--- config.mk ---
export PLATFORM = ihp-sg13g2
export DESIGN_NAME = seq_detect_prog
export DESIGN_NICKNAME = d
export VERILOG_FILES = /design/src/rtl/seq_detect_prog.sv
export SDC_FILE = /design/constraint.sdc
export NUM_CORES = 1
export LEC_CHECK = 0
export BUFFER_PORTS_ARGS = -buffer_cell sg13g2_buf_2
export CAP_MARGIN = 15
export CORE_UTILIZATION = 52
export DETAILED_ROUTE_END_ITERATION = 10
export GPL_TIMING_DRIVEN = 0
export PLACE_DENSITY = 0.75
export REMOVE_ABC_BUFFERS = 1
export SETUP_SLACK_MARGIN = 0.1
export SKIP_CTS_REPAIR_TIMING = 1
export SYNTH_ARGS = -nofsm -noshare
export SYNTH_HDL_FRONTEND = slang
export SYNTH_SLANG_ARGS = --single-unit
--- constraint.sdc ---
create_clock -name clk -period 1.6 [get_ports clk]
set_clock_uncertainty 0.2 [all_clocks]
set_input_delay 0.32 -clock clk [delete_from_list [all_inputs] [get_ports clk]]
set_output_delay 0.32 -clock clk [all_outputs]
set_load 0.05 [all_outputs]
--- src/rtl/seq_detect_prog.sv ---
// Runtime-programmable serial bit-pattern detector.
// A pattern of 1..MAX_LEN bits, its length and the overlap mode are loaded
// through the cfg_* port. Valid-qualified serial bits are shifted into a
// history register. The incoming bit is compared combinationally against the
// programmed pattern, and a registered match pulse follows one clock later.
// A saturating counter tallies matches since reset or the last legal config.
//
// Handshake: din is consumed on every rising edge where din_valid=1; there is
// no back-pressure. cfg_load is a single-cycle strobe; a legal config takes
// priority over din in the same cycle.
module seq_detect_prog #(
  parameter int MAX_LEN = 8,
  parameter int CNT_W   = 8,
  parameter int LEN_W   = $clog2(MAX_LEN + 1)
) (
  input  logic               clk,
  input  logic               reset,
  input  logic               din,
  input  logic               din_valid,
  input  logic               cfg_load,
  input  logic [MAX_LEN-1:0] cfg_pattern,
  input  logic [LEN_W-1:0]   cfg_len,
  input  logic               cfg_overlap,
  output logic               cfg_err,
  output logic               armed,
  output logic               match,
  output logic [CNT_W-1:0]   match_count,
  output logic               count_sat,
  output logic [1:0]         state_dbg
);

  typedef enum logic [1:0] {
    IDLE = 2'd0,
    FILL = 2'd1,
    RUN  = 2'd2
  } state_t;

  localparam logic [LEN_W-1:0] MAX_LEN_L = LEN_W'(MAX_LEN);
  localparam logic [CNT_W-1:0] CNT_MAX   = {CNT_W{1'b1}};

  state_t             state;
  logic [MAX_LEN-1:0] hist;
  logic [LEN_W-1:0]   fill;
  logic [MAX_LEN-1:0] pat_r;
  logic [LEN_W-1:0]   len_r;
  logic               ovl_r;

  logic [MAX_LEN-1:0] cand;
  logic [MAX_LEN-1:0] len_mask;
  logic [LEN_W:0]     fill_inc;
  logic [LEN_W-1:0]   fill_next;
  logic               fill_ok;
  logic               hit;
  logic               legal_cfg;
  logic [CNT_W-1:0]   cnt_inc;

  assign state_dbg = state;

  // Candidate window, length mask and the combinational hit decision.
  always_comb begin
    cand     = {hist[MAX_LEN-2:0], din};
    len_mask = '0;
    for (int i = 0; i < MAX_LEN; i++) begin
      len_mask[i] = (i < int'(len_r));
    end
    fill_inc  = {1'b0, fill} + {{LEN_W{1'b0}}, 1'b1};
    fill_next = (fill_inc > {1'b0, MAX_LEN_L}) ? MAX_LEN_L : fill_inc[LEN_W-1:0];
    fill_ok   = (fill_inc >= {1'b0, len_r});
    hit       = din_valid && (state != IDLE) && fill_ok &&
                (((cand ^ pat_r) & len_mask) == '0);
    legal_cfg = (cfg_len != '0) && (cfg_len <= MAX_LEN_L);
    cnt_inc   = match_count + {{(CNT_W-1){1'b0}}, 1'b1};
  end

  // Detector FSM, history/fill tracking, counter and registered pulses.
  always_ff @(posedge clk) begin
    if (reset) begin
      state       <= IDLE;
      hist        <= '0;
      fill        <= '0;
      pat_r       <= '0;
      len_r       <= '0;
      ovl_r       <= 1'b0;
      cfg_err     <= 1'b0;
      armed       <= 1'b0;
      match       <= 1'b0;
      match_count <= '0;
      count_sat   <= 1'b0;
    end else begin
      cfg_err <= 1'b0;
      match   <= 1'b0;
      if (cfg_load && legal_cfg) begin
        // A legal config wins over any din in the same cycle.
        pat_r       <= cfg_pattern;
        len_r       <= cfg_len;
        ovl_r       <= cfg_overlap;
        hist        <= '0;
        fill        <= '0;
        match_count <= '0;
        count_sat   <= 1'b0;
        state       <= FILL;
        armed       <= 1'b1;
      end else begin
        // An illegal length is flagged but the current bit is still processed.
        if (cfg_load) begin
          cfg_err <= 1'b1;
        end
        if ((state != IDLE) && din_valid) begin
          match <= hit;
          if (hit && (match_count != CNT_MAX)) begin
            match_count <= cnt_inc;
            if (cnt_inc == CNT_MAX) begin
              count_sat <= 1'b1;
            end
          end
          if (hit && !ovl_r) begin
            // Non-overlapping mode: the next match must be built from fresh bits.
            hist  <= '0;
            fill  <= '0;
            state <= FILL;
          end else begin
            hist  <= cand;
            fill  <= fill_next;
            state <= (fill_next >= len_r) ? RUN : FILL;
          end
        end
      end
    end
  end

endmodule

==> out/metrics.cfg <==
[timing]
fin_crit_ns = 1.70
rsz0062_at_grt = yes
fmax_mhz = 587
slew_viol_final = 0
slew_headroom_pct = 92.1
hold_ws_ns = 0.0714
finalHoldViolCount = 0
setup_violations = 18
tightest_slew_ns = 0.198
setup_slack_ns = -0.104
drv_fanout = 0
period_share_pct = 106

[die]
row_count = 22
tapcell.inserted = 0
die_h_um = 122
die_w_um = 122
design.core.area_sq_um = 7190
ios = 32
die_area_sq_um = 14900
start_util_pct = 54.8

[power]
p_switching_uw = 358
switching_share_pct = 18.1
power_density_nw_per_um2 = 400
p_leak_uw = 0.167
seqPwrFrac_pct = 67.4
clock_power_share_pct = 21.0
intPower_uw = 1620
pwr-share-comb_pct = 11.6
vdd_drop_max_uv = 4620

[global_route]
grt_pass1_wl_um = 11700
grt_pass1_vias = 1911
antenna_found_initial = 0
grt_max_degree = 9
gr-total-overflow = 0
grt_usage_pct = 7.16

[placement]
place_area_sq_um = 4460
gp_congestion = 0.503
dp_hpwl_um = 5660
placement.io_buffers = 31

[detailed_routing]
num_vias = 2105
drtPass1Iterations = 4
first_iter_violations = 116
wl_per_cell_um = 22.1
viasPerCell = 5.86
wl_um = 7920
drc = 0
ant_nets = 0

[worst_setup_path]
rrSetupSlack_ns = -0.10
crit_required_ns = 1.50
worstRegToRegCells = 8
cp.arrival_ns = 1.60
worstReg2RegStart = fill[0]
path_class = reg2reg
critPathLaunchType = flop
cp-end-kind = flop
worstReg2RegEnd = match_count[1]
crit_fanout = 8

[cells_and_area]
fin_nets = 377
area_growth_pct = 25.8
n_antenna_cell = 0
final_area_sq_um = 4950
drive_above_1_share_pct = 22.6
utilization_pct = 68.9

[synthesis]
ys_seq_area_share_pct = 47.3
syn_inst = 252
synth_ff_type = dfrbpq_1
ys_warn_count = 1
synth.avg_cell_area_sq_um = 15.6
ys_ff_latch = 38
synth_cell_types = 32
synth.most_common_cell = nand2_1
yosysTopAreaCellShare_pct = 47.3
synth_area_leader_cell = dfrbpq_1
synthTopCellsByCount = nand2_1 (41), dfrbpq_1 (38), a21oi_1 (28)
syn_area_sq_um = 3940
ys_top_cells_by_area = dfrbpq_1 (47%), nand2_1 (7.6%), a21oi_1 (6.5%)

[clock_network]
clk_latency_ns = 0.22
cts_sinks = 38
cts_buffer_depth = 2
h-tree-depth = 3
cts_tree = built
numCtsBuffers = 9
root_buffer = buf_4
cts.clk_slew.worst_paths_ns = 0.04

[hold_path]
holdPathEnd = pat_r[5]
min-delay-start = cfg_pattern[5]
hold_path.class = in2reg
whs_path_depth = 3

[run_status]
status = finished, violations left
violations = setup timing

[flow_run]
maxCapViolCount = 0

state kept, by name, summed over array words and instances, names as in the netlist:
signal and flops:
pat_r 8, count_sat 1, cfg_err 1, armed 1, state_dbg 2, len_r 4, fill 4, ovl_r 1
hist 7, match 1, match_count 8
metal layers:
| layer | vias to the layer above | GRT usage [%] | wire (um) |
|---|---|---|---|
| Metal3 | 81 | 11.8 | 3420 |
| Metal1 | 1067 | - | - |
| Metal4 | 2 | 0 | 487 |
| Metal2 | 955 | 17.6 | 3990 |
| Metal5 | - | 0 | 23 |
through the flow:
stage | worst slack [ns] | TNS [ns] | cells | power [uW]
after floorplan | -0.325 | -3.56 | 276 | 1460
after global placement | -0.712 | -10.61 | 307 | 1520
after detailed placement | -0.796 | -15.91 | 325 | 1540
after CTS | -0.571 | -8.73 | 336 | 1950
after global routing | -0.179 | -2.07 | 359 | 2050
final | -0.104 | -0.514 | 359 | 1980
critical path, cell delays in order, from the launching register on:
cell and delay (ns):
dfrbpq_1 0.19, buf_2 0.14, nor2b_1 0.14, o21ai_1 0.09, a22oi_1 0.15, a21o_1 0.21, buf_8 0.11, and4_1 0.17
mux2_1 0.17
cell type report:
cell class / count / area [sq um]
inverters: 12 / 65.3
multi-input cells: 188 / 1890
clock inverters: 2 / 10.9
flip-flops and latches: 38 / 1870
fillers: 355 / 2230
clock buffers: 9 / 131
repair buffers: 72 / 715
tie cells: 38 / 276
power groups by stage:
stage          logic [uW]  clock network (uW)  registers (uW)
2_1_floorplan        98.8                   0            1370
3_3_place_gp          167                   0            1350
3_5_place_dp          188                   0            1350
4_1_cts               189                 427            1330
5_1_grt               251                 460            1340
6_report              230                 416            1340
worst max-delay path by stage:
stage | slack [ns] | end | from
finish | -0.10 | match_count[1] | fill[0]
global route | -0.18 | match_count[1] | fill[0]
CTS | -0.57 | hist[0] | cfg_len[0]
detailed placement | -0.80 | hist[0] | cfg_len[0]
global placement | -0.71 | hist[0] | cfg_len[0]
floorplan | -0.32 | hist[0] | state_dbg[0]
layout by cell type (no fill, tap or decap), types with 3 or more instances in the layout:
master,netlist,layout
buf_8,2,7
nand2_1,41,41
xor2_1,4,4
buf_1,6,25
xnor2_1,4,4
a21oi_2,7,8
nand2b_1,7,6
buf_4,3,10
nor2_1,15,14
a221oi_1,4,4
and2_1,16,14
a21oi_1,28,27
a22oi_1,4,4
inv_1,12,14
dfrbpq_2,0,4
o21ai_1,14,14
buf_2,2,39
mux2_1,6,6
nand4_1,6,6
nor2b_1,5,4
tiehi,1,38
nand3_1,6,6
dfrbpq_1,38,34
and3_1,4,3
and4_1,4,4
logic make-up (layout without fill, tap and decap cells):
logic type	count (synthesis)	after routing	share of synthesized area [%]
XOR/XNOR	8	8	2.95
buffers and inverters	25	95	5.53
flip-flops	38	38	47.3
multiplexers	6	6	2.77
other	1	38	0.184
AO/OA/AOI/OAI	60	60	15.9
AND/OR/NAND/NOR	114	114	25.4
No activity file was read; power rests on OpenSTA's default activity.
